**config.mk**
```make
export PLATFORM = ihp-sg13g2
export DESIGN_NAME = mem_arbiter_flat
export DESIGN_NICKNAME = d
export VERILOG_FILES = /design/src/rtl/mem_arbiter_pkg.sv /design/src/rtl/mem_arbiter_if.sv /design/src/rtl/mem_arbiter.sv /design/src/flat_wrapper.sv
export SDC_FILE = /design/constraint.sdc
export NUM_CORES = 1
export LEC_CHECK = 0
export CAP_MARGIN = 5
export CORE_AREA = 25 25 131 186
export CTS_CLUSTER_DIAMETER = 120
export DETAILED_ROUTE_END_ITERATION = 10
export DIE_AREA = 0 0 156 211
export DONT_BUFFER_PORTS = 1
export PLACE_DENSITY = 0.79
export SLEW_MARGIN = 15
export SYNTH_ARGS = -nofsm -noshare
export SYNTH_HDL_FRONTEND = slang
export SYNTH_SLANG_ARGS = --single-unit
```
**constraint.sdc**
```tcl
create_clock -name clk -period 3.4 [get_ports clk]
set_input_delay 0.51 -clock clk [delete_from_list [all_inputs] [get_ports clk]]
set_output_delay 0.51 -clock clk [all_outputs]
set_load 0.005 [all_outputs]
```
**src/rtl/mem_arbiter_pkg.sv**
```systemverilog
// Shared processor definitions for the instruction/data memory arbiter:
// FSM state encoding, requester port ids and default bus widths.
package mem_arbiter_pkg;

    localparam int ADDR_W_DEF = 32;
    localparam int DATA_W_DEF = 32;

    typedef enum logic [2:0] {
        ST_IDLE    = 3'd0,
        ST_BUSY_IF = 3'd1,
        ST_BUSY_D  = 3'd2,
        ST_ACK_IF  = 3'd3,
        ST_ACK_D   = 3'd4
    } state_t;

    typedef enum logic {
        PORT_IF = 1'b0,
        PORT_D  = 1'b1
    } port_t;

    // Round-robin pick: on contention the port not granted last time wins.
    function automatic port_t pick_port(input logic if_req, input logic d_req, input port_t last);
        port_t sel;
        if (if_req && d_req) begin
            sel = (last == PORT_IF) ? PORT_D : PORT_IF;
        end else if (d_req) begin
            sel = PORT_D;
        end else begin
            sel = PORT_IF;
        end
        return sel;
    endfunction

endpackage

```
**src/rtl/mem_arbiter_if.sv**
```systemverilog
// Bus bundle between the fetch/data requesters, the arbiter and the shared memory.
// The master view belongs to the arbiter, which masters the shared memory bus.
interface mem_arbiter_if
    import mem_arbiter_pkg::*;
#(
    parameter int ADDR_W = ADDR_W_DEF,
    parameter int DATA_W = DATA_W_DEF
) ();

    logic              if_req;
    logic [ADDR_W-1:0] if_addr;
    logic [DATA_W-1:0] if_rdata;
    logic              if_ack;

    logic              d_req;
    logic              d_we;
    logic [ADDR_W-1:0] d_addr;
    logic [DATA_W-1:0] d_wdata;
    logic [DATA_W-1:0] d_rdata;
    logic              d_ack;

    logic              mem_req;
    logic              mem_we;
    logic [ADDR_W-1:0] mem_addr;
    logic [DATA_W-1:0] mem_wdata;
    logic [DATA_W-1:0] mem_rdata;
    logic              mem_ready;

    modport master (
        input  if_req, if_addr, d_req, d_we, d_addr, d_wdata, mem_rdata, mem_ready,
        output if_rdata, if_ack, d_rdata, d_ack, mem_req, mem_we, mem_addr, mem_wdata
    );

    modport slave (
        output if_req, if_addr, d_req, d_we, d_addr, d_wdata, mem_rdata, mem_ready,
        input  if_rdata, if_ack, d_rdata, d_ack, mem_req, mem_we, mem_addr, mem_wdata
    );

endinterface

```
**src/rtl/mem_arbiter.sv**
```systemverilog
// Two-port (fetch/data) round-robin arbiter in front of a single shared memory.
// One transaction at a time; every memory output and ack is driven from a register.
module mem_arbiter
    import mem_arbiter_pkg::*;
#(
    parameter int ADDR_W = ADDR_W_DEF,
    parameter int DATA_W = DATA_W_DEF
) (
    input  logic          clk,
    input  logic          rst,
    mem_arbiter_if.master bus
);

    state_t            state_r;
    state_t            state_s;
    port_t             last_grant_r;
    port_t             grant_s;
    logic              start_s;
    logic              capture_s;

    logic              mem_req_r;
    logic              mem_we_r;
    logic [ADDR_W-1:0] mem_addr_r;
    logic [DATA_W-1:0] mem_wdata_r;
    logic              if_ack_r;
    logic              d_ack_r;
    logic [DATA_W-1:0] if_rdata_r;
    logic [DATA_W-1:0] d_rdata_r;

    // Next-state logic; mem_ready only matters while a transaction is outstanding.
    always_comb begin
        state_s   = state_r;
        grant_s   = last_grant_r;
        start_s   = 1'b0;
        capture_s = 1'b0;
        case (state_r)
            ST_IDLE: begin
                if (bus.if_req || bus.d_req) begin
                    start_s = 1'b1;
                    grant_s = pick_port(bus.if_req, bus.d_req, last_grant_r);
                    state_s = (grant_s == PORT_D) ? ST_BUSY_D : ST_BUSY_IF;
                end else begin
                    state_s = ST_IDLE;
                end
            end
            ST_BUSY_IF: begin
                if (bus.mem_ready) begin
                    capture_s = 1'b1;
                    state_s   = ST_ACK_IF;
                end else begin
                    state_s   = ST_BUSY_IF;
                end
            end
            ST_BUSY_D: begin
                if (bus.mem_ready) begin
                    capture_s = 1'b1;
                    state_s   = ST_ACK_D;
                end else begin
                    state_s   = ST_BUSY_D;
                end
            end
            ST_ACK_IF: state_s = ST_IDLE;
            ST_ACK_D:  state_s = ST_IDLE;
            default:   state_s = ST_IDLE;
        endcase
    end

    // State register.
    always_ff @(posedge clk or posedge rst) begin
        if (rst) begin
            state_r <= ST_IDLE;
        end else begin
            state_r <= state_s;
        end
    end

    // Grant, memory-request and completion registers; a reset mid-transaction drops it silently.
    always_ff @(posedge clk or posedge rst) begin
        if (rst) begin
            last_grant_r <= PORT_IF;
            mem_req_r    <= 1'b0;
            mem_we_r     <= 1'b0;
            mem_addr_r   <= {ADDR_W{1'b0}};
            mem_wdata_r  <= {DATA_W{1'b0}};
            if_ack_r     <= 1'b0;
            d_ack_r      <= 1'b0;
            if_rdata_r   <= {DATA_W{1'b0}};
            d_rdata_r    <= {DATA_W{1'b0}};
        end else begin
            if_ack_r <= (state_s == ST_ACK_IF);
            d_ack_r  <= (state_s == ST_ACK_D);
            if (start_s) begin
                mem_req_r    <= 1'b1;
                last_grant_r <= grant_s;
                if (grant_s == PORT_D) begin
                    mem_we_r    <= bus.d_we;
                    mem_addr_r  <= bus.d_addr;
                    mem_wdata_r <= bus.d_wdata;
                end else begin
                    mem_we_r    <= 1'b0;
                    mem_addr_r  <= bus.if_addr;
                    mem_wdata_r <= {DATA_W{1'b0}};
                end
            end else if (capture_s) begin
                mem_req_r <= 1'b0;
                if (state_r == ST_BUSY_IF) begin
                    if_rdata_r <= bus.mem_rdata;
                end else if (!mem_we_r) begin
                    d_rdata_r  <= bus.mem_rdata;
                end
            end
        end
    end

    assign bus.mem_req   = mem_req_r;
    assign bus.mem_we    = mem_we_r;
    assign bus.mem_addr  = mem_addr_r;
    assign bus.mem_wdata = mem_wdata_r;
    assign bus.if_ack    = if_ack_r;
    assign bus.d_ack     = d_ack_r;
    assign bus.if_rdata  = if_rdata_r;
    assign bus.d_rdata   = d_rdata_r;

endmodule

```
**src/flat_wrapper.sv**
```systemverilog
// flat-port wrapper written by rule: the top's interface ports become plain ports
module mem_arbiter_flat import mem_arbiter_pkg::*;
#(
    parameter int ADDR_W = ADDR_W_DEF,
    parameter int DATA_W = DATA_W_DEF
)
  (clk, rst, bus_if_req, bus_if_addr, bus_d_req, bus_d_we, bus_d_addr, bus_d_wdata, bus_mem_rdata, bus_mem_ready, bus_if_rdata, bus_if_ack, bus_d_rdata, bus_d_ack, bus_mem_req, bus_mem_we, bus_mem_addr, bus_mem_wdata);
  mem_arbiter_if #(.ADDR_W(ADDR_W), .DATA_W(DATA_W)) bus_i ();
  input  logic clk;
  input  logic rst;
  input wire logic [$bits(bus_i.if_req)-1:0] bus_if_req;
  input wire logic [$bits(bus_i.if_addr)-1:0] bus_if_addr;
  input wire logic [$bits(bus_i.d_req)-1:0] bus_d_req;
  input wire logic [$bits(bus_i.d_we)-1:0] bus_d_we;
  input wire logic [$bits(bus_i.d_addr)-1:0] bus_d_addr;
  input wire logic [$bits(bus_i.d_wdata)-1:0] bus_d_wdata;
  input wire logic [$bits(bus_i.mem_rdata)-1:0] bus_mem_rdata;
  input wire logic [$bits(bus_i.mem_ready)-1:0] bus_mem_ready;
  output wire logic [$bits(bus_i.if_rdata)-1:0] bus_if_rdata;
  output wire logic [$bits(bus_i.if_ack)-1:0] bus_if_ack;
  output wire logic [$bits(bus_i.d_rdata)-1:0] bus_d_rdata;
  output wire logic [$bits(bus_i.d_ack)-1:0] bus_d_ack;
  output wire logic [$bits(bus_i.mem_req)-1:0] bus_mem_req;
  output wire logic [$bits(bus_i.mem_we)-1:0] bus_mem_we;
  output wire logic [$bits(bus_i.mem_addr)-1:0] bus_mem_addr;
  output wire logic [$bits(bus_i.mem_wdata)-1:0] bus_mem_wdata;
  assign bus_i.if_req = bus_if_req;
  assign bus_i.if_addr = bus_if_addr;
  assign bus_i.d_req = bus_d_req;
  assign bus_i.d_we = bus_d_we;
  assign bus_i.d_addr = bus_d_addr;
  assign bus_i.d_wdata = bus_d_wdata;
  assign bus_i.mem_rdata = bus_mem_rdata;
  assign bus_i.mem_ready = bus_mem_ready;
  assign bus_if_rdata = bus_i.if_rdata;
  assign bus_if_ack = bus_i.if_ack;
  assign bus_d_rdata = bus_i.d_rdata;
  assign bus_d_ack = bus_i.d_ack;
  assign bus_mem_req = bus_i.mem_req;
  assign bus_mem_we = bus_i.mem_we;
  assign bus_mem_addr = bus_i.mem_addr;
  assign bus_mem_wdata = bus_i.mem_wdata;
  mem_arbiter #(.ADDR_W(ADDR_W), .DATA_W(DATA_W)) u_core (.clk(clk), .rst(rst), .bus(bus_i));
endmodule
```
**ihp-sg13g2_excerpts/config.mk**
```make
# Excerpt of ihp-sg13g2/config.mk
# The design's config.mk overrides what is set with ?=.
export DONT_USE_CELLS += \
sg13g2_lgcp_1 \
sg13g2_sighold \
sg13g2_slgcp_1 \
sg13g2_dfrbp_2
export MIN_ROUTING_LAYER    ?= Metal2
export MAX_ROUTING_LAYER    ?= Metal5
```
**ihp-sg13g2_excerpts/tech.lef**
```lef
# Excerpt of ihp-sg13g2/lef/sg13g2_tech.lef
LAYER Metal2
  TYPE ROUTING ;
  DIRECTION VERTICAL ;
  PITCH 0.48 ;
  WIDTH 0.20 ;
END Metal2
LAYER Metal3
  TYPE ROUTING ;
  DIRECTION HORIZONTAL ;
  PITCH 0.42 ;
  WIDTH 0.20 ;
END Metal3
LAYER Metal4
  TYPE ROUTING ;
  DIRECTION VERTICAL ;
  PITCH 0.48 ;
  WIDTH 0.20 ;
END Metal4
LAYER Metal5
  TYPE ROUTING ;
  DIRECTION HORIZONTAL ;
  PITCH 0.42 ;
  WIDTH 0.20 ;
END Metal5
# Excerpt of ihp-sg13g2/lef/sg13g2_stdcell.lef
SITE CoreSite
  CLASS CORE ;
  SIZE 0.48 BY 3.78 ;
END CoreSite
```
**ihp-sg13g2_excerpts/setRC.tcl**
```tcl
# Excerpt of ihp-sg13g2/setRC.tcl
# Resistance in kohm and capacitance in pF, per um of wire. Final timing uses extracted values instead.
set_layer_rc -layer Metal2 -resistance 2.53519E-03 -capacitance 1.69121E-04
set_layer_rc -layer Metal3 -resistance 1.54329E-03 -capacitance 1.82832E-04
set_layer_rc -layer Metal4 -resistance 6.31424E-04 -capacitance 1.66454E-04
set_layer_rc -layer Metal5 -resistance 6.84051E-04 -capacitance 8.57431E-05
set_wire_rc -signal -resistance 2.07259E-03 -capacitance 1.73072E-04
set_wire_rc -clock -resistance 2.48603E-03 -capacitance 1.44812E-04
```
**ihp-sg13g2_excerpts/cells.lib**
```liberty
/* An excerpt, not the whole library; the values are those that the flow read. It holds, for a
   selection of cell families, the type with the most instances after synthesis of the first run.
   Some cells of the worst setup path after synthesis of the first run are included. Some of that
   path's arcs have their delay table, with only the index points near the path's slews and loads.
   Where several tables fit an arc's edges, the slowest sets its delay; tables that set no delay on
   this path are left out. Everything else is left out. */
/* ihp-sg13g2/lib/sg13g2_stdcell_typ_1p20V_25C.lib */
library (sg13g2_stdcell_typ_1p20V_25C) {
  delay_model : table_lookup;
  capacitive_load_unit (1,pf);
  leakage_power_unit : "1pW";
  time_unit : "1ns";
  voltage_unit : "1V";
  nom_temperature : 25;
  nom_voltage : 1.2;
  operating_conditions (sg13g2_stdcell_typ_1p20V_25C) {
    process : 1;
    temperature : 25;
    voltage : 1.2;
  }
  lu_table_template (TIMING_DELAY_7x7ds1) {
    variable_1 : input_net_transition;
    variable_2 : total_output_net_capacitance;
  }
  cell (sg13g2_a22oi_1) {
    area : 10.8486;
    cell_leakage_power : 138.865;
    pin (Y) {
      direction : "output";
      function : "!((A1*A2)+(B1*B2))";
    }
    pin (A1) {
      direction : "input";
      capacitance : 0.00310361;
    }
    pin (A2) {
      direction : "input";
      capacitance : 0.00309569;
    }
    pin (B1) {
      direction : "input";
      capacitance : 0.00303787;
    }
    pin (B2) {
      direction : "input";
      capacitance : 0.00301539;
    }
  }
  cell (sg13g2_buf_2) {
    area : 9.072;
    pin (X) {
      direction : "output";
      function : "A";
      timing () {
        related_pin : "A";
        timing_sense : positive_unate;
        timing_type : combinational;
        cell_rise (TIMING_DELAY_7x7ds1) {
          index_1 ("0.0186, 0.0966");
          index_2 ("0.001, 0.0468, 0.078");
          values ( \
            "0.0560683, 0.126202, 0.169967", \
            "0.0935084, 0.164723, 0.20844" \
          );
        }
      }
    }
    pin (A) {
      direction : "input";
      capacitance : 0.00261926;
    }
  }
  cell (sg13g2_dfrbpq_1) {
    area : 48.9888;
    cell_leakage_power : 510.516;
    pin (Q) {
      direction : "output";
      function : "IQ";
    }
    pin (CLK) {
      direction : "input";
      capacitance : 0.00276968;
    }
    pin (D) {
      direction : "input";
      capacitance : 0.00141962;
    }
    pin (RESET_B) {
      direction : "input";
      capacitance : 0.00508666;
    }
    ff (IQ,IQN) {
      clear : "RESET_B'";
      clocked_on : "CLK";
      next_state : "D";
    }
  }
  cell (sg13g2_inv_1) {
    area : 5.4432;
    cell_leakage_power : 63.0032;
    pin (Y) {
      direction : "output";
      function : "!(A)";
    }
    pin (A) {
      direction : "input";
      capacitance : 0.00286745;
    }
  }
  cell (sg13g2_mux2_1) {
    area : 18.144;
    cell_leakage_power : 246.339;
    pin (X) {
      direction : "output";
      function : "(!S*A0)+(S*A1)";
      timing () {
        related_pin : "S";
        timing_sense : negative_unate;
        timing_type : combinational;
        when : "(A0 * !A1)";
        cell_fall (TIMING_DELAY_7x7ds1) {
          index_1 ("0.0966, 0.174");
          index_2 ("0.001, 0.0234");
          values ( \
            "0.171992, 0.237997", \
            "0.193266, 0.259153" \
          );
        }
      }
    }
    pin (A0) {
      direction : "input";
      capacitance : 0.00278055;
    }
    pin (A1) {
      direction : "input";
      capacitance : 0.00288461;
    }
    pin (S) {
      direction : "input";
      capacitance : 0.00505031;
    }
  }
  cell (sg13g2_nand2_1) {
    area : 7.2576;
    pin (Y) {
      direction : "output";
      function : "!(A*B)";
      timing () {
        related_pin : "A";
        timing_sense : negative_unate;
        timing_type : combinational;
        cell_fall (TIMING_DELAY_7x7ds1) {
          index_1 ("0.0186, 0.0966, 0.174");
          index_2 ("0.001, 0.0234");
          values ( \
            "0.0301493, 0.124142", \
            "0.0529312, 0.165599", \
            "0.0657727, 0.201198" \
          );
        }
      }
    }
    pin (A) {
      direction : "input";
      capacitance : 0.00288593;
    }
    pin (B) {
      direction : "input";
      capacitance : 0.00297812;
    }
  }
  cell (sg13g2_nor3_1) {
    area : 9.072;
    pin (Y) {
      direction : "output";
      function : "!(A+B+C)";
      timing () {
        related_pin : "C";
        timing_sense : negative_unate;
        timing_type : combinational;
        cell_rise (TIMING_DELAY_7x7ds1) {
          index_1 ("0.0186, 0.0966");
          index_2 ("0.001, 0.0234");
          values ( \
            "0.05497, 0.255903", \
            "0.079928, 0.28532" \
          );
        }
      }
    }
    pin (A) {
      direction : "input";
      capacitance : 0.00301098;
    }
    pin (B) {
      direction : "input";
      capacitance : 0.00302226;
    }
    pin (C) {
      direction : "input";
      capacitance : 0.00289876;
    }
  }
}
```
# --- Word-level counts from Yosys, hierarchy flattened ---
# Cells that the tools add are included.
word_totals:
  regBits: 136
  latchBits: 0
  ramBits: 0
  romBits: 0
  wordCells: 45
  memories: 0
op_classes:
  n_addsub: 0
  multipliers: 0
  n_div: 0
  magnitude_cmp: 0
  eq_ne: 4
  n_shift: 0
  n_mux: 21
  bitwise: 3
  reduce_logical: 7
ops:
  columns: ["op", "n"]
  rows:
  - ["2-to-1 mux 32 bit", 2]
  - ["2-to-1 mux 1 bit", 14]
  - ["one-hot mux 3 bit (3 select lines)", 1]
  - ["== test 3 x 2 -> 1 bit (second input constant)", 2]
  - ["2-to-1 mux 3 bit", 2]
  - ["2-to-1 mux 2 bit", 2]
  - ["AND reduction 4 bit", 1]
  - ["== test 3 x 1 -> 1 bit (second input constant)", 1]
  - ["== test 3 bit (second input constant)", 1]
  - ["zero test 3 bit", 1]
  - ["inverter 1 bit", 3]
  - ["AND reduction 3 bit", 1]
  - ["nonzero test 2 bit", 1]
  - ["OR reduction 2 bit", 1]
  - ["logical AND 1 bit", 1]
  - ["logical OR 1 bit", 1]

# --- Logic depth before layout (Yosys ltp) ---
# Gate-level depths: netlist of the first run.
depth:
  word_depth: 8
  depth_mapped: 7
  depth_no_buf: 4

# --- Least setup slack after synthesis of the first run ---
# No wires, ideal clock.
synth_path:
  path_type: "input -> register"
  from: "input bus_mem_ready"
  to: "register u_core.if_rdata_r[10], in the netlist u_core.bus.if_rdata[10]"
  t_arrival_ns: 1.096
  slack_ns: 2.183
  cell_stages: 5
  path_buffers: 2
  path_cell_list: "nand2_1 > nor3_1 > buf_2 > buf_2 > mux2_1"
synth_via:
  elab_chain_len: 3
synth_lines:
  columns: ["item", "line", "source"]
  rows:
  - ["start: declaration", "flat_wrapper.sv:18", "input wire logic [$bits(bus_i.mem_ready)-1:0] bus_mem_ready;"]
  - ["2-to-1 mux 1 bit", "mem_arbiter.sv:47, mem_arbiter.sv:55", null]
  - ["2-to-1 mux 1 bit", null, null]
  - ["AND reduction 3 bit (no line)", null, null]
  - ["end signal: assignment", "mem_arbiter.sv:87", "if_rdata_r <= {DATA_W{1'b0}};"]
  - ["end signal: assignment", "mem_arbiter.sv:107", "if_rdata_r <= bus.mem_rdata;"]
  - ["end: declaration", "mem_arbiter.sv:27", "logic [DATA_W-1:0] if_rdata_r;"]
# Every way passes these cells.
# A chain may end at the register's enable or synchronous reset.

# --- Worst setup path after layout of the first run ---
layout_path:
  from: "register u_core.state_r[0]"
  to: "register u_core.if_rdata_r[4], in the netlist u_core.bus.if_rdata[4]"
layout_via:
  elab_chain_len: 4
  elab_cells_between_ends: 8
layout_lines:
  columns: ["item", "line", "source"]
  rows:
  - ["start: declaration", "mem_arbiter.sv:14", "state_t state_r;"]
  - ["start signal: assignment", "mem_arbiter.sv:73", "state_r <= state_s;"]
  - ["== test 3 x 2 -> 1 bit (tied with other cells)", "mem_arbiter.sv:36", "case (state_r)"]
  - ["OR reduction 2 bit (no line) or 2-to-1 mux 1 bit (tied branches)", null, null]
  - ["2-to-1 mux 1 bit or inverter 1 bit (tied branches)", null, null]
  - ["AND reduction 3 bit (no line) *", null, null]
# Every way passes the cells marked *; elsewhere a longest branch is shown, timed or not.

# --- Cells and area after synthesis of the first run, for the excerpt's cell types ---
synth_cell_usage:
  columns: ["lib_cell", "n", "area_um2"]
  rows:
  - ["dfrbpq_1", 135, 6613.5]
  - ["inv_1", 68, 370.1]
  - ["a22oi_1", 65, 705.2]
  - ["mux2_1", 62, 1124.9]
  - ["nand2_1", 26, 188.7]
  - ["buf_2", 12, 108.9]
  - ["nor3_1", 4, 36.3]
  - ["types not in the excerpt (12)", 65, 656.8]
  - ["all cells", 437, 9804.4]

# --- Worst setup path after synthesis of the first run, arc by arc ---
# No wires, ideal clock.
synth_launch:
  path_type: "input -> register"
  input_arrival_ns: 0.5100
synth_path_arcs:
  columns: ["lib_cell", "pins", "edges", "input_transition_ns", "fanout", "load_pF", "cell_delay_ns", "out_arrival_ns"]
  rows:
  - ["nand2_1", "A->Y", "rise->fall", 0.0000, 2, 0.0057, 0.0434, 0.5534]
  - ["nor3_1", "C->Y", "fall->rise", 0.0505, 1, 0.0027, 0.0802, 0.6336]
  - ["buf_2", "A->X", "rise->rise", 0.0786, 7, 0.0284, 0.1273, 0.7609]
  - ["buf_2", "A->X", "rise->rise", 0.0696, 10, 0.0510, 0.1572, 0.9181]
  - ["mux2_1", "S->X", "rise->fall", 0.1128, 1, 0.0014, 0.1777, 1.0958]
synth_capture:
  t_arrival_ns: 1.0958
  required_ns: 3.2783
  slack_ns: 2.1825

==> results of run 1 <==
-- metrics by stage --
stage          area, um^2   util  hold slack (ns)  cells
5_1_grt             11500  0.688            0.238    522
3_5_place_dp         9940  0.595            0.314    466
4_1_cts             11500  0.688            0.238    522
2_1_floorplan        9810      -            0.280    437
3_3_place_gp         9940  0.595            0.302    466
6_report            11500  0.688            0.258    522
-- worst max path at each step --
stage,from,cells past startpoint,endpoint
after floorplan,rst,1,u_core.bus.d_ack$_DFF_PP0_
after global placement,bus_mem_ready,5,u_core.bus.if_rdata[3]$_DFFE_PP0P_
after detailed placement,bus_mem_ready,5,u_core.bus.if_rdata[4]$_DFFE_PP0P_
after CTS,u_core.state_r[0]$_DFF_PP0_,5,u_core.bus.if_rdata[4]$_DFFE_PP0P_
after global routing,u_core.state_r[0]$_DFF_PP0_,5,u_core.bus.if_rdata[4]$_DFFE_PP0P_
final,u_core.state_r[0]$_DFF_PP0_,5,u_core.bus.if_rdata[4]$_DFFE_PP0P_
-- cell usage in the layout, fill, tap and decap left out --
master,n
o21ai_1,12
nor2_1,2
nor3_1,4
mux2_1,62
buf_4,1
a21oi_1,24
nand4_1,1
buf_1,57
nand3_1,1
inv_1,75
buf_16,16
nand2b_1,2
and4_1,1
dfrbpq_1,135
buf_8,33
mux2_2,2
nand2_1,26
a21o_1,1
nor2_2,2
a22oi_1,65
-- power by group --
part	switching [mW]	internal, mW	total [mW]
combinational	0.465	0.467	0.931
sequential	0.467	3.24	3.71
clock	0.557	1.40	1.95
-- layer usage --
metal	share of wire	routed length, um
Metal2	0.49	11200
Metal3	0.51	11700
Metal4	0.0057	130
Metal5	0	0
-- flip-flops by register name, indices dropped and copies added, names as in the netlist --
| signal | cells |
|---|---|
| u_core.bus.d_rdata | 32 |
| u_core.bus.if_rdata | 32 |
| u_core.bus.mem_addr | 32 |
| u_core.bus.mem_wdata | 32 |
| u_core.state_r | 2 |
| u_core.bus.d_ack | 1 |
| u_core.bus.if_ack | 1 |
| u_core.bus.mem_req | 1 |
| u_core.bus.mem_we | 1 |
| u_core.last_grant_r | 1 |
-- cell families after synthesis --
logic type	share of synthesized area
mux	0.119
flops	0.675
compound gates	0.107
buf+inv	0.0681
simple gates	0.0320
-- area by class of cell --
cell class | instances | area (um^2) | area share
Clock buffer | 49 | 1500 | 0.131
Clock inverter | 7 | 38.1 | 0.00332
Inverter | 68 | 370 | 0.0322
Multi-Input combinational cell | 205 | 2530 | 0.220
Sequential cell | 135 | 6610 | 0.576
Timing Repair Buffer | 58 | 428 | 0.0373
==> metrics.yaml, run 1 <==
outcome:
  status: "finished with violations"
  violations: "fanout limit"
min_path:
  min_to: "u_core.bus.mem_addr[23]$_DFFE_PP0P_"
  worstHoldStart: "bus_if_addr[23]"
  hp-class: "in2reg"
  whs_path_depth: 2
worst_setup_path:
  crit_buf_inv: 2
  crit_family: "simple AND/OR/NAND/NOR gates"
  ff2ff_path_depth: 5
  slowest_delay_ns: 0.51
  critical_path.cell_chain: "nand2_1, nor3_1, buf_4, buf_1, mux2_1"
  arrival_ns: 1.89
  slowest_stage: "nor3_1"
  setup.worst_path.end_class: "flip-flop"
  worstReg2RegStart: "u_core.state_r[0]$_DFF_PP0_"
  rrSetupSlack_ns: 1.75
  r2r_end: "u_core.bus.if_rdata[4]$_DFFE_PP0P_"
  crit_path_max_fanout: 8
  crit_type: "reg2reg"
  crit_required_ns: 3.64
  startpoint_type: "flip-flop"
logic_synthesis:
  yosysWarnings: 1
  synth_commonest_cells: "dfrbpq_1, inv_1, a22oi_1, mux2_1, nand2_1"
  netlist_instances: 437
  synth_seq_cells: 135
  synth.most_common_cell: "dfrbpq_1"
  ys_top_cells_by_area: "dfrbpq_1, mux2_1, a22oi_1"
  ys.flop_type: "dfrbpq_1"
  ys_seq_area_frac: 0.675
  synth_top_area_share: 0.675
  avgSynthCellArea_um2: 22.4
  syn-num-nets: 571
  synth_top_cell_by_area: "dfrbpq_1"
  yosysUniqueCellTypes: 19
  syn_area_um2: 9810
global_route:
  busiest_layer: "Metal2"
  metal4_usage: 0
  grt_pass1_vias: 3769
  use_metal3: 0.166
  grt_use_total: 0.0940
  grt.overflow.total: 0
  grt_pass1_wl_mm: 32.8
  antenna_found_initial: 0
  grt_max_degree: 17
  gr-usage-metal2: 0.215
placed_design:
  place_congestion: 0.620
  dp_hpwl_mm: 18.9
  placement.io_buffers: 0
  pre_cts_ws_ns: 1.47
drt:
  vias: 3554
  antenna_left: 0
  vias_per_cell: 6.81
  drc: 0
  firstDrtPassIters: 4
  drt_iter0_markers: 130
  drt-total-wl_mm: 23.0
  wl_per_cell_um: 44.0
clock_tree:
  numCtsBuffers: 49
  cts_tree: "done"
  clock_sinks: 135
  hold_buffers: 0
  cts_setup_buffers: 0
  clk_path_buf_depth: 3
  cts_resized: 0
  clk_pin_slew_worst_paths_ns: 0.02
  ctsHtreeMaxLevel: 5
  clk_latency_ns: 0.36
  root_buffer: "buf_8"
sta:
  hold_viol: 0
  relSlewSlack: 0.744
  drv_fanout: 1
  max_freq_mhz: 604
  fin_ws_ns: 1.75
  finalMaxSlewViolations: 0
  setup_viol: 0
  tightest_slew_ns: 0.642
  period_minus_slack_ns: 1.65
  rsz0062_at_grt: "no"
  clock_skew_ns: 0.00653
  final.period_utilization: 0.487
  finalSetupTns_ns: 0
die:
  dieArea_um2: 32900
  core-area_um2: 16700
  taps: 0
  num_io_pins: 266
  die_w_um: 156
  rows: 42
  initial_core_util: 0.588
  die-height_um: 211
cells_and_area:
  drive_gt1_frac: 0.103
  insertedDiodeCount: 0
  syn2layout_area_growth_pct: 17.1
  finalNetCount: 651
  nFillCells: 651
power_and_ir_drop:
  worst_ir_drop_vdd_v: 0.00436
  power.total_mw: 6.59
  powerDensity_nw_per_um2: 574
  p_leak_nw: 435
flow_run:
  max_cap_violations: 0
Power figures use the tool's default switching activity.
==> run 2: changes to the inputs <==
Settings changed: CORE_AREA 25 25 131 186 to 25 25 137 195, DIE_AREA 0 0 156 211 to 0 0 162 220, PLACE_DENSITY 0.79 to 0.75.
Clock period 3.4 ns to 1.5 ns, I/O delays scaled along.
==> run 2 against run 1 <==
Against the previous run:
- the flow still finishes with violations (fanout limit)
- via count increased by 25%
- highest routed layer is now Metal5
- count of clock-buffer cells in the layout unchanged
- largest cell class unchanged
- die area increased by 8.3%
- core utilization increased by 4.1 points
- total power increased by 140%
- non-clock buffer count increased by 128
- cell count increased by 25%
==> metrics.yaml, run 2 (same netlist as run 1, synthesis figures left out) <==
clock_tree:
  clk_path_buf_depth: 3  # unchanged
  ctsHtreeMaxLevel: 5  # unchanged
  root_buffer: "buf_8"
  clk_pin_slew_worst_paths_ns: 0.03  # about the same
  clk_latency_ns: 0.36  # about the same
  cts_tree: "done"
  clock_sinks: 135  # unchanged
  numCtsBuffers: 49  # unchanged
die:
  die-height_um: 220  # +4.3%
  num_io_pins: 266  # unchanged
  rows: 44  # +4.8%
  dieArea_um2: 35600  # +8.3%
  core-area_um2: 18500  # +11%
  initial_core_util: 0.529  # -0.0581
  taps: 0  # unchanged
  die_w_um: 162  # +3.8%
drt:
  drt-total-wl_mm: 29.0  # +26%
  wl_metal2_mm: 14.7  # +32%
  vias_per_cell: 6.83  # +0.31%
  drc: 0  # unchanged
  vias: 4439  # +25%
  wl_metal4_mm: 1.42  # +990%
  firstDrtPassIters: 5  # +1
  wl_per_cell_um: 44.7  # +1.6%
  drt_iter0_markers: 310  # +140%
  antenna_left: 0  # unchanged
  wl_metal3_mm: 12.9  # +10%
placed_design:
  pre_cts_ws_ns: 0.111  # -1.36 ns
  place_congestion: 0.626  # +0.92%
  dp_hpwl_mm: 19.8  # +5.2%
  place_area_um2: 10100  # +1.8%
  placement.io_buffers: 0  # unchanged
worst_setup_path:
  arrival_ns: 1.65  # -0.24 ns
  rrSetupSlack_ns: 0.09  # -1.65 ns
  crit_required_ns: 1.74  # -1.90 ns
  startpoint_type: "flip-flop"
  slowest_stage: "dlygate4sd3_1"
  crit_type: "reg2reg"
  setup.worst_path.end_class: "flip-flop"
  slowest_delay_ns: 0.39  # -0.12 ns
  critical_path.cell_chain: "nor2_2, and4_2, buf_2, a21oi_1, a22oi_1, dlygate4sd3_1"
  crit_path_max_fanout: 6  # -2
sta:
  period_minus_slack_ns: 1.41  # -0.248 ns
  final.period_utilization: 0.938  # +0.451
  finalSetupTns_ns: 0  # unchanged
  finalMaxSlewViolations: 0  # unchanged
  setup_viol: 0  # unchanged
  hold_viol: 0  # unchanged
  relSlewSlack: 0.904  # +0.160
  tightest_slew_ns: 0.241  # -0.401 ns
  clock_skew_ns: 0.0115  # +0.00496 ns
  max_freq_mhz: 711  # +18%
  drv_fanout: 1  # unchanged
  fin_ws_ns: 0.0930  # -1.65 ns
cells_and_area:
  fin_area_um2: 13500  # +18%
  syn2layout_area_growth_pct: 37.6
  drive_gt1_frac: 0.106  # +0.00271
  insertedDiodeCount: 0  # unchanged
  final_common_cell: "dfrbpq_1"
  mostFrequentLayoutCells: "dfrbpq_1, dlygate4sd3_1, inv_1"
  finalNetCount: 779  # +20%
min_path:
  hp-class: "in2reg"
power_and_ir_drop:
  power.share.clock: 0.288  # -0.009
  powerDensity_nw_per_um2: 1150  # +100%
  p_leak_nw: 468  # +7.5%
  pwr-share-comb: 0.168  # +0.027
  cell_internal_pwr_mw: 11.9  # +130%
  worst_ir_drop_vdd_v: 0.0131  # +200%
  switching_share: 0.239  # +0.0134
  switchingPower_mw: 3.73  # +150%
  seqPwrFrac: 0.544  # -0.018
global_route:
  grt_max_degree: 17  # unchanged
  grt_use_total: 0.108  # +0.0136
  grt_pass1_wl_mm: 40.8  # +25%
  busiest_layer: "Metal2"
  grt.overflow.total: 0  # unchanged
  grt_pass1_vias: 4470  # +19%
  use_metal3: 0.169  # +0.00319
  antenna_found_initial: 0  # unchanged
  metal4_usage: 0.00532  # +0.00532
  gr-usage-metal2: 0.268  # +0.0531
outcome:
  status: "finished with violations"
  violations: "fanout limit"
flow_run:
  max_cap_violations: 0  # unchanged
[run 2: layout make-up]
cell class              count  area [um^2]
clock inverters             7         38.1
repair buffers            186         2440
flip-flops and latches    135         6610
multi-input cells         205         2530
inverters                  68          376
fillers                   655         5020
clock buffers              49         1500
[run 2: worst max-delay path, delay by kind of cell, from the launching register on]
| kind | cells | cell delay [ns] |
|---|---|---|
| AO/OA/AOI/OAI | 2 | 0.15 |
| AND/OR/NAND/NOR | 2 | 0.35 |
| flip-flops | 1 | 0.24 |
| buffers and inverters | 2 | 0.52 |
[run 2: what timing repair did]
item                                    CTS  global route
endpoints found under the hold margin   127             4
setup buffers                             0             1
gates resized for setup                   0             3
endpoints found under the setup margin    0             3
hold buffers                            108             4
[run 2: stage by stage]
| step | utilization | hold WS [ns] | std cells | power [mW] |
|---|---|---|---|---|
| final | 0.729 | 0.0178 | 650 | 15.6 |
| after global routing | 0.729 | -0.00821 | 650 | 16.2 |
| after CTS | 0.725 | -0.00187 | 645 | 15.4 |
| after detailed placement | 0.546 | 0.318 | 481 | 10.7 |
| after global placement | 0.546 | 0.306 | 481 | 10.6 |
| after floorplan | - | 0.280 | 437 | 9.62 |
[run 2: power groups by stage]
stage	logic, mW	registers, mW	clock network (mW)
finish	2.62	8.48	4.48
global route	2.87	8.66	4.68
CTS	2.43	8.48	4.48
detailed placement	2.21	8.50	0
global placement	2.08	8.48	0
floorplan	1.74	7.88	0
[run 2: final timing paths]
path                                                          start                             endpoint  cells past startpoint
worst max-delay path                     u_core.bus.d_ack$_DFF_PP0_  u_core.bus.mem_addr[17]$_DFFE_PP0P_                      6
worst min-delay path                                 bus_d_addr[21]  u_core.bus.mem_addr[21]$_DFFE_PP0P_                      2
worst max register to register           u_core.bus.d_ack$_DFF_PP0_  u_core.bus.mem_addr[17]$_DFFE_PP0P_                      6
worst min register to register  u_core.bus.mem_addr[19]$_DFFE_PP0P_  u_core.bus.mem_addr[19]$_DFFE_PP0P_                      2
max in group asynchronous                                       rst  u_core.bus.if_rdata[19]$_DFFE_PP0P_                      4
min in group asynchronous                                       rst  u_core.bus.if_rdata[12]$_DFFE_PP0P_                      1
[run 2: per-layer routing]
metal,vias to the layer above,share of wire
Metal1,2044,-
Metal2,2165,0.51
Metal3,228,0.44
Metal4,2,0.049
Metal5,-,0.00076
==> run 3: changes to the inputs <==
Settings changed: MAX_ROUTING_LAYER set to Metal4, PLACE_DENSITY 0.75 to 0.8.
==> run 3 against run 2 <==
Against the previous run:
- the flow still finishes with violations (fanout limit)
- routed wire length is 1.4% higher
- sequential share of layout area is 0.79 points higher
- combinational power increased by 2%
- sequential power hardly changed
- critical path depth up 1
- cell area down 1.6%
- register-to-register slack about the same
- hold slack got worse by 0.0022 ns
- non-clock buffer count decreased by 10
- first-iteration DRC count grew 30%
- cell count is 1.5% lower
- critical path type unchanged
- largest cell class unchanged
- largest power group unchanged
==> metrics.yaml, run 3 (same netlist as run 1, synthesis figures left out) <==
global_route:
  grt_max_degree: 17  # unchanged
  grt_use_total: 0.151  # +0.0430
  grt.overflow.total: 0  # unchanged
  grt_pass1_wl_mm: 41.2  # +1.1%
  antenna_found_initial: 0  # unchanged
  grt_pass1_vias: 4641  # +3.8%
sta:
  holdWs_ns: 0.0156  # -0.00222 ns
  final.period_utilization: 0.945  # +0.00681
  clock_skew_ns: 0.00756  # -0.00394 ns
  hold_viol: 0  # unchanged
  period_minus_slack_ns: 1.42  # +0.0102 ns
  setup_viol: 0  # unchanged
  finalMaxSlewViolations: 0  # unchanged
  relSlewSlack: 0.899  # -0.00484
  rsz0062_at_grt: "no"
  finalSetupTns_ns: 0  # unchanged
  drv_fanout: 1  # unchanged
  tightest_slew_ns: 0.253  # +0.0121 ns
  max_freq_mhz: 706  # -0.72%
drt:
  vias: 4542  # +2.3%
  antenna_left: 0  # unchanged
  drt-total-wl_mm: 29.5  # +1.4%
  wl_per_cell_um: 46.0  # +3.0%
  drc: 0  # unchanged
  vias_per_cell: 7.10  # +3.9%
  drt_iter0_markers: 402  # +30%
  firstDrtPassIters: 4  # -1
cells_and_area:
  final_common_cell: "dfrbpq_1"
  nFillCells: 654  # -0.15%
  mostFrequentLayoutCells: "dfrbpq_1, dlygate4sd3_1, inv_1"
  utilization: 0.717  # -0.0114
  finalNetCount: 769  # -1.3%
  drive_gt1_frac: 0.111  # +0.00478
  syn2layout_area_growth_pct: 35.5
  insertedDiodeCount: 0  # unchanged
  layoutNonFillerInstCount: 640  # -1.5%
die:
  core-area_um2: 18500  # unchanged
  rows: 44  # unchanged
  initial_core_util: 0.529  # unchanged
  num_io_pins: 266  # unchanged
  taps: 0  # unchanged
  dieArea_um2: 35600  # unchanged
  die_w_um: 162  # unchanged
  die-height_um: 220  # unchanged
power_and_ir_drop:
  power.total_mw: 15.6  # +0.21%
  powerDensity_nw_per_um2: 1180  # +1.8%
  p_leak_nw: 479  # +2.3%
  worst_ir_drop_vdd_v: 0.0110  # -16%
worst_setup_path:
  crit_type: "reg2reg"
  critical_path.cell_chain: "nor3_2, o21ai_1, buf_2, buf_1, a21oi_1, a22oi_1, dlygate4sd3_1"
  setup.worst_path.end_class: "flip-flop"
  crit_path_max_fanout: 7  # +1
  crit_buf_inv: 3  # +1
  r2r_end: "u_core.bus.mem_addr[12]$_DFFE_PP0P_"
  arrival_ns: 1.66  # about the same
  slowest_stage: "dlygate4sd3_1"
  startpoint_type: "flip-flop"
  ff2ff_path_depth: 7  # +1
  rrSetupSlack_ns: 0.08  # about the same
  crit_required_ns: 1.74  # about the same
  startpoint: "u_core.state_r[1]$_DFF_PP0_"
  slowest_delay_ns: 0.40  # about the same
  crit_family: "buffers and inverters"
  cp.depth: 7  # +1
  worstReg2RegStart: "u_core.state_r[1]$_DFF_PP0_"
clock_tree:
  clk_pin_slew_worst_paths_ns: 0.02  # about the same
  clock_sinks: 135  # unchanged
  root_buffer: "buf_8"
  clk_latency_ns: 0.36  # about the same
  numCtsBuffers: 49  # unchanged
  clk_path_buf_depth: 3  # unchanged
  ctsHtreeMaxLevel: 5  # unchanged
  cts_tree: "done"
outcome:
  status: "finished with violations"
  violations: "fanout limit"
placed_design:
  dp_hpwl_mm: 19.6  # -1.3%
  placedCellCount: 478  # -0.62%
  place_congestion: 0.821  # +31%
  placement.io_buffers: 0  # unchanged
min_path:
  whs_path_depth: 2  # unchanged
  min_to: "u_core.bus.d_ack$_DFF_PP0_"
  hp-class: "in2reg"
  worstHoldStart: "bus_mem_ready"
flow_run:
  max_cap_violations: 0  # unchanged
## run 3: cell count changes in the layout (fill, tap and decap cells not counted), moves of 2 or more
| cell | change |
|---|---|
| buf_8 | -2 |
| buf_2 | +3 |
| dlygate4sd3_1 | -13 |
| buf_1 | +2 |
## run 3: per-stage QoR
stage	setup slack (ns)	instance area, um^2
floorplan	0.480	9810
CTS	0.0130	13200
global placement	0.278	10100
finish	0.0827	13300
global route	0.0235	13300
detailed placement	0.207	10100
## run 3: routing by layer
layer   global-route usage  up-vias  wire [um]  share of wire
Metal4              0.0106        0       1890          0.064
Metal2               0.260     2274      13900           0.47
Metal3               0.175      257      13700           0.47
Metal1                   -     2011          -              -
Metal5                   -        -          0              0
## run 3: power breakdown
| group | switching, mW | internal (mW) | total (mW) |
|---|---|---|---|
| combinational | 1.38 | 1.29 | 2.67 |
| clock | 1.31 | 3.17 | 4.48 |
| sequential | 1.12 | 7.34 | 8.47 |
## run 3: worst reg2reg max path: stages (launching register included)
cell           delay (ns)
dfrbpq_1             0.22
nor3_2               0.11
o21ai_1              0.13
buf_2                0.15
buf_1                0.11
a21oi_1              0.09
a22oi_1              0.09
dlygate4sd3_1        0.40
## run 3: layout make-up
cell class                      count  area [um^2]  share of cell area
Clock inverter                      7         38.1             0.00287
Inverter                           68          376              0.0283
Sequential cell                   135         6620               0.498
Clock buffer                       49         1500               0.113
Timing Repair Buffer              176         2220               0.167
Multi-Input combinational cell    205         2530               0.191
## run 3: repair_timing
item | in CTS | in global routing
endpoints found under the setup margin | 0 | 1
setup buffers | 0 | 7
resized for setup | 0 | 5
hold endpoints to repair | 122 | 3
hold buffers | 96 | 3
## run 3: how the worst max path moves through the flow
stage	end
after global placement	u_core.bus.if_rdata[9]$_DFFE_PP0P_
after CTS	u_core.bus.mem_addr[12]$_DFFE_PP0P_
after floorplan	u_core.bus.d_ack$_DFF_PP0_
final	u_core.bus.mem_addr[12]$_DFFE_PP0P_
after detailed placement	u_core.bus.d_rdata[14]$_DFFE_PP0P_
after global routing	u_core.bus.mem_addr[12]$_DFFE_PP0P_
